### src/rtl/uart_tx_arbiter.sv
// rtl/uart_tx_arbiter.sv - packet round-robin arbiter sharing one UART transmit serializer
//
// Purpose:
//   Lets NREQ byte-stream requesters share a single UART transmit serializer.
//   Ownership is granted per packet in round-robin order. A packet ends on
//   req_last or after MAX_PKT bytes. One registered output byte faces the
//   serializer. The host hold input pauses new grants and new byte accepts.
//
// Ports:
//   clk        system clock
//   resetn     asynchronous active-low reset
//   hold       1 = no new grants, no new bytes accepted
//   req_valid  per-requester byte available
//   req_data   per-requester byte, requester i at [8*i+:8]
//   req_last   per-requester last-byte-of-packet flag
//   req_ready  per-requester byte accepted this cycle (valid & ready)
//   tx_valid   output byte register full
//   tx_data    output byte
//   tx_ready   serializer takes tx_data this cycle
//   grant      one-hot current owner, zero when idle
//   busy       arbiter owns a packet or output register full
module uart_tx_arbiter #(
  parameter int NREQ    = 2,
  parameter int MAX_PKT = 64
) (
  input  logic              clk,
  input  logic              resetn,
  input  logic              hold,
  input  logic [NREQ-1:0]   req_valid,
  input  logic [8*NREQ-1:0] req_data,
  input  logic [NREQ-1:0]   req_last,
  output logic [NREQ-1:0]   req_ready,
  output logic              tx_valid,
  output logic [7:0]        tx_data,
  input  logic              tx_ready,
  output logic [NREQ-1:0]   grant,
  output logic              busy
);

  localparam int         IW       = (NREQ > 1) ? $clog2(NREQ) : 1;
  localparam logic [7:0] LAST_CNT = 8'(MAX_PKT - 1);

  typedef enum logic {
    S_IDLE = 1'b0,
    S_SEND = 1'b1
  } state_e;

  state_e          state_q, state_d;
  logic [NREQ-1:0] grant_q, grant_d;
  logic [IW-1:0]   last_q, last_d;
  logic [7:0]      cnt_q, cnt_d;
  logic            tx_valid_q, tx_valid_d;
  logic [7:0]      tx_data_q, tx_data_d;

  logic [IW-1:0]   owner_idx;
  logic [7:0]      sel_data;
  logic            sel_last;
  logic            pick_found;
  logic [IW-1:0]   pick_idx;
  logic [NREQ-1:0] pick_grant;
  logic            slot_open;
  logic            accept;

  // Decode the current owner; grant_q is one-hot in SEND.
  always_comb begin
    owner_idx = '0;
    sel_data  = 8'h00;
    sel_last  = 1'b0;
    for (int k = 0; k < NREQ; k++) begin
      if (grant_q[k]) begin
        owner_idx = IW'(k);
        sel_data  = req_data[8*k +: 8];
        sel_last  = req_last[k];
      end
    end
  end

  // Round-robin pick: first valid requester strictly after last_q, wrapping.
  always_comb begin
    pick_found = 1'b0;
    pick_idx   = '0;
    pick_grant = '0;
    for (int k = 1; k <= NREQ; k++) begin
      for (int j = 0; j < NREQ; j++) begin
        if (!pick_found && ((int'(last_q) + k) % NREQ == j) && req_valid[j]) begin
          pick_found    = 1'b1;
          pick_idx      = IW'(j);
          pick_grant    = '0;
          pick_grant[j] = 1'b1;
        end
      end
    end
  end

  // The ready window never looks at req_valid, so requesters may wait on it.
  assign slot_open = (state_q == S_SEND) && !hold && (!tx_valid_q || tx_ready);
  assign req_ready = grant_q & {NREQ{slot_open}};
  assign accept    = |(req_ready & req_valid);

  always_comb begin
    state_d    = state_q;
    grant_d    = grant_q;
    last_d     = last_q;
    cnt_d      = cnt_q;
    // A drained register empties unless refilled below in the same cycle.
    tx_valid_d = tx_valid_q && !tx_ready;
    tx_data_d  = tx_data_q;

    case (state_q)
      S_IDLE: begin
        if (!hold && pick_found) begin
          grant_d = pick_grant;
          cnt_d   = 8'h00;
          state_d = S_SEND;
        end
      end
      S_SEND: begin
        if (accept) begin
          tx_data_d  = sel_data;
          tx_valid_d = 1'b1;
          cnt_d      = cnt_q + 8'h01;
          // Forced release at MAX_PKT keeps the counter from ever wrapping.
          if (sel_last || (cnt_q == LAST_CNT)) begin
            grant_d = '0;
            last_d  = owner_idx;
            state_d = S_IDLE;
          end
        end
      end
      default: begin
        state_d = S_IDLE;
        grant_d = '0;
      end
    endcase
  end

  always_ff @(posedge clk or negedge resetn) begin
    if (!resetn) begin
      state_q    <= S_IDLE;
      grant_q    <= '0;
      last_q     <= IW'(NREQ - 1);
      cnt_q      <= 8'h00;
      tx_valid_q <= 1'b0;
      tx_data_q  <= 8'h00;
    end else begin
      state_q    <= state_d;
      grant_q    <= grant_d;
      last_q     <= last_d;
      cnt_q      <= cnt_d;
      tx_valid_q <= tx_valid_d;
      tx_data_q  <= tx_data_d;
    end
  end

  assign tx_valid = tx_valid_q;
  assign tx_data  = tx_data_q;
  assign grant    = grant_q;
  assign busy     = (state_q != S_IDLE) || tx_valid_q;

  a_grant_onehot0 : assert property (@(posedge clk) disable iff (!resetn) $onehot0(grant_q));
  a_ready_owner   : assert property (@(posedge clk) disable iff (!resetn) (req_ready & ~grant_q) == '0);

endmodule
### config.mk
export PLATFORM = ihp-sg13g2
export DESIGN_NAME = uart_tx_arbiter
export DESIGN_NICKNAME = d
export VERILOG_FILES = /design/src/rtl/uart_tx_arbiter.sv
export SDC_FILE = /design/constraint.sdc
export NUM_CORES = 1
export LEC_CHECK = 0
export ABC_AREA = 1
export BUFFER_PORTS_ARGS = -buffer_cell sg13g2_buf_2
export CAP_MARGIN = 20
export CELL_PAD_IN_SITES_DETAIL_PLACEMENT = 1
export CELL_PAD_IN_SITES_GLOBAL_PLACEMENT = 2
export CORE_UTILIZATION = 34
export CTS_CLUSTER_SIZE = 7
export DETAILED_ROUTE_END_ITERATION = 8
export GPL_TIMING_DRIVEN = 0
export PLACE_DENSITY_LB_ADDON = 0.1
export RECOVER_POWER = 100
export SYNTH_ARGS = -nofsm -noshare
export SYNTH_HDL_FRONTEND = slang
export SYNTH_SLANG_ARGS = --single-unit
### constraint.sdc
create_clock -name clk -period 1.8 [get_ports clk]
set_clock_uncertainty 0.05 [all_clocks]
set_input_delay 0.09 -clock clk [delete_from_list [all_inputs] [get_ports clk]]
set_output_delay 0.09 -clock clk [all_outputs]
set_load 0.02 [all_outputs]
==> metrics.md, run 1 <==
| Metric | Value |
|---|---|
| Worst R2R End | tx_data[0] |
| Count of input and output buffers | 37 |
| Commonest non-fill, non-tap cells in the layout | 25 x nand2_1, 24 x buf_1, 24 x buf_2 |
| R2R setup slack | 0.20 ns |
| DP HPWL | 3910 um |
| Area growth syn-to-layout | 22.3% |
| Synth warn | 1 |
| Core area | 5840 um2 |
| Clock sink total | 21 |
| Worst slew margin | 90.1% |
| Syn nets | 157 |
| Worst hold margin | 0.0483 ns |
| Max Fclk | 626 MHz |
| Status | completed |
| CTS tree | done |
| Root Driver | buf_4 |
| Post-DP Area | 2460 um2 |
| Launch point of the worst path | state_q |
| Per-cell routed wire length | 25.0 um |
| Total CTS buffers | 5 |
| Minimum clock period | 1.60 ns |
| Crit start category | register |
| # setup viols final | 0 |
| Clk slew on worst S/H paths | 0.04 ns |
| GRT Overall Usage | 5.38% |
| Die Width | 113 um |
| RSZ-0062 raised after global routing | false |
| Metal2 WL | 2380 um |
| Post-synth cell types | 21 |
| Worst r2r src | state_q |
| Setup TNS | 0 ns |
| Congestion Overflow GR | 0 |
| Cell Rows | 20 |
| Critical path data arrival time | 1.61 ns |
| Initial DRC Count | 31 |
| Vias | 1038 |
| Critical path endpoint category | register |
| Metal4 routed WL | 17 um |
| IO Count | 38 |
| Antenna diode count | 0 |
| Post-Route WL | 4670 um |
| Gpl congestion | 0.470 |
| DR WL Metal3 | 2280 um |
| Synth Area per Inst | 15.5 um2 |
| Synthesized area | 2060 um2 |
| Post-DRT Antenna Nets | 0 |
| Hold Crit Class | in -> reg |
| Final Hold Vio Count | 0 |
| Vias per std cell | 5.55 |
| Tap Count | 0 |
| Max-fanout violation count | 0 |
| CTS max path bufs | 2 |
| Max_cap viols | 0 |
| Largest net degree at the start of global routing | 9 |
| Yosys reg bits | 21 |
| Initial antenna violation count | 0 |
| PD cells | 678 nW/um2 |
| DRC Markers | 0 |
| Worst slew pin tran | 0.248 ns |
| Nets@finish | 210 |
| Commonest non-fill, non-tap cell in the layout | nand2_1 |
| Pins Over Slew Limit | 0 |
| Htree depth | 2 |
| Drt pass-1 iters | 4 |
| Critical path class | reg -> reg |
| Die Y | 113 um |
| Post-Synthesis Cells | 133 |
| Crit path to | tx_data[0] |
| Vias in the first global route | 1189 |
| Full die area | 12700 um2 |
| R2R depth | 11 |
| Max FO, Critical Path | 8 |
| Clock Latency Late Sink | 0.19 ns |
| Peak VDD IR | 6.87 mV |
| Initial cell density of the core | 35.2% |
| First-pass GRT wire length | 7430 um |
| Worst path required time | 1.82 ns |
| Sequential share of the synthesized area | 50.1% |
| Share of cells above drive strength 1 | 23.0% |
| Design Area, Final | 2510 um2 |
| Static Leak | 198 nW |
| Tcrit/Tclk final | 88.7% |
[synthesized netlist by cell type]
| library cell | count | area, um2 |
|---|---|---|
| nand2_1 | 23 | 167 |
| dfrbpq_1 | 21 | 1030 |
| nor2_1 | 12 | 87.1 |
| a21oi_1 | 11 | 99.8 |
| o21ai_1 | 11 | 99.8 |
| nand3_1 | 10 | 90.7 |
| a22oi_1 | 9 | 97.6 |
| inv_1 | 9 | 49.0 |
| nand2_2 | 6 | 65.3 |
| nand2b_1 | 3 | 27.2 |
| nor2_2 | 3 | 32.7 |
| buf_1 | 2 | 14.5 |
| buf_8 | 2 | 47.2 |
| inv_2 | 2 | 14.5 |
| nor2b_1 | 2 | 18.1 |
| or2_1 | 2 | 18.1 |
| a21o_1 | 1 | 12.7 |
| a21oi_2 | 1 | 14.5 |
| buf_16 | 1 | 45.4 |
| inv_4 | 1 | 10.9 |
| xnor2_1 | 1 | 14.5 |
[worst min path at each step]
stage                          start          to  slack [ns]  depth (start not counted)
final                           hold     state_q        0.05                          3
after global placement      cnt_q[5]    cnt_q[5]        0.24                          2
after CTS                       hold     state_q        0.04                          3
after floorplan               resetn    cnt_q[0]        0.14                          0
after global routing            hold     state_q        0.04                          3
after detailed placement  tx_data[1]  tx_data[1]        0.24                          2
[where the power goes]
part	internal [mW]	switching, mW
logic	0.238	0.338
clock network	0.107	0.109
registers	0.847	0.0648
[per-stage QoR]
step	utilization, %	total power, mW	cells	worst slack [ns]
final	43.0	1.70	187	0.204
after global routing	43.0	1.81	187	0.0350
after CTS	43.6	1.76	187	0.0870
after detailed placement	42.0	1.54	179	0.112
after global placement	40.9	1.49	170	0.658
after floorplan	-	1.30	133	0.789
[critical path, stage by stage (launching register included)]
cell      delay [ns]
dfrbpq_1        0.22
buf_16          0.09
buf_1           0.19
nand2_2         0.09
nor2_2          0.09
nand3_1         0.12
nand2_2         0.08
buf_2           0.15
buf_8           0.10
buf_1           0.16
nor2_1          0.07
a21oi_1         0.06
[final cells by class]
| cell class | instances | area [um2] |
|---|---|---|
| fill | 448 | 3330 |
| sequential | 21 | 1030 |
| multi-input combinational | 95 | 838 |
| timing repair buffer | 46 | 377 |
| buffer | 5 | 107 |
| inverter | 12 | 74.4 |
| clock buffer | 5 | 72.6 |
| clock inverter | 3 | 16.3 |
[flip-flops by register name (all words and copies together), names as in the netlist]
name / count
tx_data: 8
last_q: 1
grant: 2
cnt_q: 8
tx_valid: 1
state_q: 1
[logic make-up (layout without fill, tap and decap cells)]
| logic type | after synthesis | count (layout) | synth area share (%) |
|---|---|---|---|
| AND/OR/NAND/NOR | 61 | 61 | 24.6 |
| AO/OA/AOI/OAI | 33 | 33 | 15.8 |
| flip-flops | 21 | 21 | 50.1 |
| buffers and inverters | 17 | 71 | 8.83 |
| XOR/XNOR | 1 | 1 | 0.706 |
[timing repair]
action	CTS	global route
hold buffers	0	0
setup buffers	0	0
setup endpoints to repair	0	7
gates resized for setup	0	1
hold endpoints to repair	0	0
[layer usage]
layer / up-vias / part of all wire (%) / track usage [%]
Metal3: 4 / 49 / 9.24
Metal5: - / 0 / 0
Metal4: 0 / 0.36 / 0
Metal2: 470 / 51 / 12.6
Metal1: 564 / - / -
(Power assumes the default switching activity.)
==> run 2: changes to the inputs <==
- CELL_PAD_IN_SITES_DETAIL_PLACEMENT: 1 -> default
- CELL_PAD_IN_SITES_GLOBAL_PLACEMENT: 2 -> default
- CORE_UTILIZATION: 34 -> 40
- PLACE_DENSITY_LB_ADDON: 0.1 -> default
==> run 2 against run 1 <==
Cell area increased by 0.14%. Critical path depth unchanged. First-iteration DRC count increased by 42%. Largest power group unchanged. Total power decreased by 0.55%. Highest routed layer unchanged. Utilization increased by 9.1 points. Final cell count unchanged. Register-to-register slack about the same. Sequential share of layout area decreased by 0.059 points.
==> metrics.md, run 2 (synthesis results as in run 1) <==
| Metric | Value |
|---|---|
| Worst path required time | 1.82 ns (about the same) |
| Fillcell total | 296 (was 448) |
| Tcrit/Tclk final | 89.2% (was 88.7%) |
| Congestion Overflow GR | 0 (unchanged) |
| Clock sink total | 21 (unchanged) |
| Initial antenna violation count | 0 (unchanged) |
| Commonest non-fill, non-tap cell in the layout | buf_2 (was nand2_1) |
| Tap Count | 0 (unchanged) |
| Worst hold margin | 0.0549 ns (was 0.0483 ns) |
| Busiest metal layer after global routing | Metal2 (unchanged) |
| Gpl congestion | 0.546 (was 0.470) |
| Max-fanout violation count | 0 (unchanged) |
| Metal4 Use GR | 0% (unchanged) |
| Initial DRC Count | 44 (was 31) |
| Finished Core Util | 52.1% (was 43.0%) |
| Finished Layout Cells | 187 (unchanged) |
| Max FO, Critical Path | 8 (unchanged) |
| Antenna diode count | 0 (unchanged) |
| DP HPWL | 3490 um (was 3910 um) |
| Post CTS Setup Buffer Count | 0 (unchanged) |
| RSZ-0062 raised after global routing | false (unchanged) |
| Clk slew on worst S/H paths | 0.04 ns (about the same) |
| Area growth syn-to-layout | 22.5% (was 22.3%) |
| Vias | 1038 (unchanged) |
| Total CTS buffers | 5 (unchanged) |
| Root Driver | buf_4 (unchanged) |
| Commonest non-fill, non-tap cells in the layout | 27 x buf_2, 25 x nand2_1, 21 x buf_1, 21 x dfrbpq_1, 13 x inv_1 (was 25 x nand2_1, 24 x buf_1, 24 x buf_2) |
| Static Leak | 156 nW (was 198 nW) |
| Status | completed (unchanged) |
| Max_cap viols | 0 (unchanged) |
| Post-DP Area | 2460 um2 (unchanged) |
| GRT Overall Usage | 5.65% (was 5.38%) |
| Per-cell routed wire length | 23.3 um (was 25.0 um) |
| Clock Latency Late Sink | 0.19 ns (about the same) |
| DRC Markers | 0 (unchanged) |
| Peak VDD IR | 5.97 mV (was 6.87 mV) |
| CTS tree | done (unchanged) |
| Cell Rows | 18 (was 20) |
| Crit start category | register (unchanged) |
| Share of cells above drive strength 1 | 24.1% (was 23.0%) |
| Die Y | 107 um (was 113 um) |
| Htree depth | 2 (unchanged) |
| Placed insts | 179 (unchanged) |
| Design Area, Final | 2520 um2 (was 2510 um2) |
| Minimum clock period | 1.61 ns (was 1.60 ns) |
| Die Width | 107 um (was 113 um) |
| Nets@finish | 210 (unchanged) |
| Vias in the first global route | 1128 (was 1189) |
| Worst slew pin tran | 0.238 ns (was 0.248 ns) |
| Final worst setup slack | 0.194 ns (was 0.204 ns) |
| Metal3 GRT Util | 8.57% (was 9.24%) |
| Max Fclk | 623 MHz (was 626 MHz) |
| Full die area | 11400 um2 (was 12700 um2) |
| Hold_buf cts | 0 (unchanged) |
| Critical path data arrival time | 1.63 ns (was 1.61 ns) |
| Pins Over Slew Limit | 0 (unchanged) |
| Count of input and output buffers | 37 (unchanged) |
| Post-DRT Antenna Nets | 0 (unchanged) |
| Worst slew margin | 90.5% (was 90.1%) |
| First-pass GRT wire length | 6860 um (was 7430 um) |
| Initial cell density of the core | 42.5% (was 35.2%) |
| Total power | 1.70 mW (about the same) |
| Post-Route WL | 4360 um (was 4670 um) |
| Multi-input gate area | 838 um2 (unchanged) |
| Vias per std cell | 5.55 (unchanged) |
| Core area | 4830 um2 (was 5840 um2) |
| # setup viols final | 0 (unchanged) |
| Hold Crit Class | in -> reg (unchanged) |
| Critical path endpoint category | register (unchanged) |
| DP Worst Slack | 0.0931 ns (was 0.112 ns) |
| Setup TNS | 0 ns (unchanged) |
| CTS max path bufs | 2 (unchanged) |
| IO Count | 38 (unchanged) |
| Critical path class | reg -> reg (unchanged) |
| Largest net degree at the start of global routing | 9 (unchanged) |
| FF+latch area | 1030 um2 (unchanged) |
| PD cells | 673 nW/um2 (was 678 nW/um2) |
| Grt Metal2 use | 14.8% (was 12.6%) |
| Final Hold Vio Count | 0 (unchanged) |
| Drt pass-1 iters | 4 (unchanged) |
[run 2: cell count changes in the layout (fill, tap and decap cells not counted)]
cell,before,now
buf_1,24,21
buf_2,24,27
inv_1,12,13
inv_2,2,1
[run 2: critical path, cell delays in order (launching register included)]
cell and delay, ns:
dfrbpq_1 0.22, buf_16 0.09, buf_1 0.19, nand2_2 0.09
nor2_2 0.08, nand3_1 0.13, nand2_2 0.08, buf_2 0.15
buf_8 0.10, buf_1 0.18, nor2_1 0.07, a21oi_1 0.06
[run 2: power breakdown]
| part | internal, mW | switching, mW |
|---|---|---|
| Combinational | 0.239 | 0.329 |
| Sequential | 0.847 | 0.0644 |
| Clock | 0.107 | 0.108 |
[run 2: worst paths after layout]
check                      startpoint         end  slack, ns  depth (start not counted)
setup / recovery              state_q  tx_data[0]       0.19                         11
hold / removal                   hold     state_q       0.05                          3
setup reg to reg              state_q  tx_data[0]       0.19                         11
hold reg to reg            tx_data[4]  tx_data[4]       0.25                          2
max in group asynchronous      resetn    cnt_q[6]       1.19                          3
min in group asynchronous      resetn  tx_data[6]       0.21                          2
[run 2: layout make-up]
cell class,instances,share of cell area [%]
Multi-Input combinational cell,95,33.3
Clock buffer,5,2.88
Timing Repair Buffer,46,15.2
Buffer,5,4.25
Clock inverter,3,0.648
Inverter,12,2.88
Sequential cell,21,40.8
[run 2: per-layer routing]
metal | vias to the layer above | share of wire, % | wire length (um)
Metal5 | - | 0 | 0
Metal4 | 0 | 0.66 | 29
Metal3 | 7 | 42 | 1810
Metal2 | 465 | 58 | 2520
Metal1 | 566 | - | -
[run 2: timing repair]
| item | in CTS | in global routing |
|---|---|---|
| setup endpoints to repair | 0 | 7 |
| hold endpoints to repair | 0 | 0 |
| resized for setup | 0 | 1 |
==> run 3: changes to the inputs <==
- GPL_TIMING_DRIVEN: 0 -> 1
==> run 3 against run 2 <==
Register-to-register slack improved by 0.17 ns. Combinational power decreased by 18%. Sequential share of layout area increased by 2.5 points. Worst setup slack improved by 0.17 ns. Final cell count decreased by 3.2%. Critical path type unchanged.
==> metrics.md, run 3 (synthesis results as in run 1) <==
| Metric | Value |
|---|---|
| Clock sink total | 21 (unchanged) |
| First-pass GRT wire length | 6100 um (was 6860 um) |
| Post-DRT Antenna Nets | 0 (unchanged) |
| Initial cell density of the core | 42.5% (unchanged) |
| Hold_buf cts | 0 (unchanged) |
| Worst slew margin | 91.3% (was 90.5%) |
| Vias per std cell | 5.29 (was 5.55) |
| Per-cell routed wire length | 21.8 um (was 23.3 um) |
| Post CTS Setup Buffer Count | 0 (unchanged) |
| Share of cells above drive strength 1 | 18.2% (was 24.1%) |
| DRC Markers | 0 (unchanged) |
| Worst slew pin tran | 0.219 ns (was 0.238 ns) |
| Count of input and output buffers | 37 (unchanged) |
| Grt Metal2 use | 13.8% (was 14.8%) |
| GRT Overall Usage | 5.12% (was 5.65%) |
| Max FO, Critical Path | 8 (unchanged) |
| Area growth syn-to-layout | 15.4% (was 22.5%) |
| RSZ-0062 raised after global routing | false (unchanged) |
| Drt pass-1 iters | 3 (was 4) |
| CTS tree | done (unchanged) |
| Worst hold margin | 0.0701 ns (was 0.0549 ns) |
| Initial antenna violation count | 0 (unchanged) |
| # setup viols final | 0 (unchanged) |
| Post-Route WL | 3950 um (was 4360 um) |
| Worst path required time | 1.81 ns (was 1.82 ns) |
| IO Count | 38 (unchanged) |
| Total CTS buffers | 5 (unchanged) |
| Placed insts | 173 (was 179) |
| Vias in the first global route | 1002 (was 1128) |
| Htree depth | 2 (unchanged) |
| Pins Over Slew Limit | 0 (unchanged) |
| Core area | 4830 um2 (unchanged) |
| Die Width | 107 um (unchanged) |
| Commonest non-fill, non-tap cells in the layout | 27 x nand2_1, 24 x buf_2, 21 x dfrbpq_1, 21 x buf_1 (was 27 x buf_2, 25 x nand2_1, 21 x buf_1, 21 x dfrbpq_1, 13 x inv_1) |
| Vias | 957 (was 1038) |
| Busiest metal layer after global routing | Metal2 (unchanged) |
| Finished Layout Cells | 181 (was 187) |
| Critical path data arrival time | 1.45 ns (was 1.63 ns) |
| Initial DRC Count | 33 (was 44) |
| Antenna diode count | 0 (unchanged) |
| Metal4 Use GR | 0% (unchanged) |
| Tap Count | 0 (unchanged) |
| DP HPWL | 3270 um (was 3490 um) |
| Max-fanout violation count | 0 (unchanged) |
| Tcrit/Tclk final | 79.8% (was 89.2%) |
| Metal3 GRT Util | 7.45% (was 8.57%) |
| Post-CTS Resized | 0 (unchanged) |
| Design Area, Final | 2370 um2 (was 2520 um2) |
| Crit start category | register (unchanged) |
| Minimum clock period | 1.44 ns (was 1.61 ns) |
| Critical path endpoint category | register (unchanged) |
| Static Leak | 161 nW (was 156 nW) |
| Clk slew on worst S/H paths | 0.04 ns (about the same) |
| Nets@finish | 204 (was 210) |
| Clock Latency Late Sink | 0.19 ns (about the same) |
| PD cells | 668 nW/um2 (was 673 nW/um2) |
| Critical path class | reg -> reg (unchanged) |
| Post-DP Area | 2340 um2 (was 2460 um2) |
| Status | completed (unchanged) |
| CTS max path bufs | 2 (unchanged) |
| Largest net degree at the start of global routing | 9 (unchanged) |
| Die Y | 107 um (unchanged) |
| Setup TNS | 0 ns (unchanged) |
| Full die area | 11400 um2 (unchanged) |
| Max_cap viols | 0 (unchanged) |
| Commonest non-fill, non-tap cell in the layout | nand2_1 (was buf_2) |
| Cell Rows | 18 (unchanged) |
| Final Hold Vio Count | 0 (unchanged) |
| Peak VDD IR | 6.44 mV (was 5.97 mV) |
| Congestion Overflow GR | 0 (unchanged) |
| Root Driver | buf_4 (unchanged) |
| Gpl congestion | 0.542 (was 0.546) |
| Total power | 1.58 mW (was 1.70 mW) |
| Max Fclk | 696 MHz (was 623 MHz) |
| Hold Crit Class | in -> reg (unchanged) |
-- run 3: cell count changes in the layout (fill, tap and decap cells not counted) --
cell / delta
a21oi_2: -1
a21oi_1: +1
nand2_1: +2
nand2_2: -2
buf_8: -2
nor2_1: +2
buf_16: -1
inv_1: +1
inv_4: -1
buf_2: -3
nor2_2: -2
-- run 3: final timing paths --
kind | start | endpoint | slack [ns] | cells after the start
hold / removal | req_data[7] | tx_data[7] | 0.07 | 3
max in group asynchronous | resetn | cnt_q[5] | 1.23 | 2
min in group asynchronous | resetn | tx_data[6] | 0.18 | 1
setup reg to reg | state_q | cnt_q[6] | 0.36 | 10
hold reg to reg | cnt_q[3] | cnt_q[3] | 0.25 | 2
setup / recovery | state_q | cnt_q[6] | 0.36 | 10
-- run 3: metrics by stage --
stage / utilization (%) / worst slack (ns)
detailed placement: 48.5 / 0.506
global route: 49.1 / 0.191
finish: 49.1 / 0.364
floorplan: - / 0.789
CTS: 50.3 / 0.476
global placement: 48.5 / 0.556
-- run 3: cell type report --
cell class | instances | area, um2
clock buffers | 5 | 72.6
clock inverters | 3 | 16.3
fillers | 304 | 2460
inverters | 12 | 67.1
multi-input cells | 95 | 818
flip-flops and latches | 21 | 1030
repair buffers | 45 | 370
-- run 3: worst max-delay path, stage by stage (launching register included) --
cell      delay (ns)
dfrbpq_1        0.19
buf_1           0.15
inv_1           0.12
nand2_1         0.07
a21oi_1         0.10
inv_2           0.07
nand3_1         0.13
inv_1           0.15
buf_1           0.17
nand2_1         0.07
o21ai_1         0.04
-- run 3: power breakdown --
part | switching [mW] | internal [mW] | total (mW)
logic | 0.296 | 0.167 | 0.463
registers | 0.0638 | 0.847 | 0.911
clock network | 0.103 | 0.107 | 0.210
total | 0.463 | 1.12 | 1.58
-- run 3: routing by layer --
layer,share of wire [%],wire [um],up-vias
Metal5,0,0,-
Metal4,0.23,9,0
Metal3,40,1570,2
Metal2,60,2370,401
Metal1,-,-,554
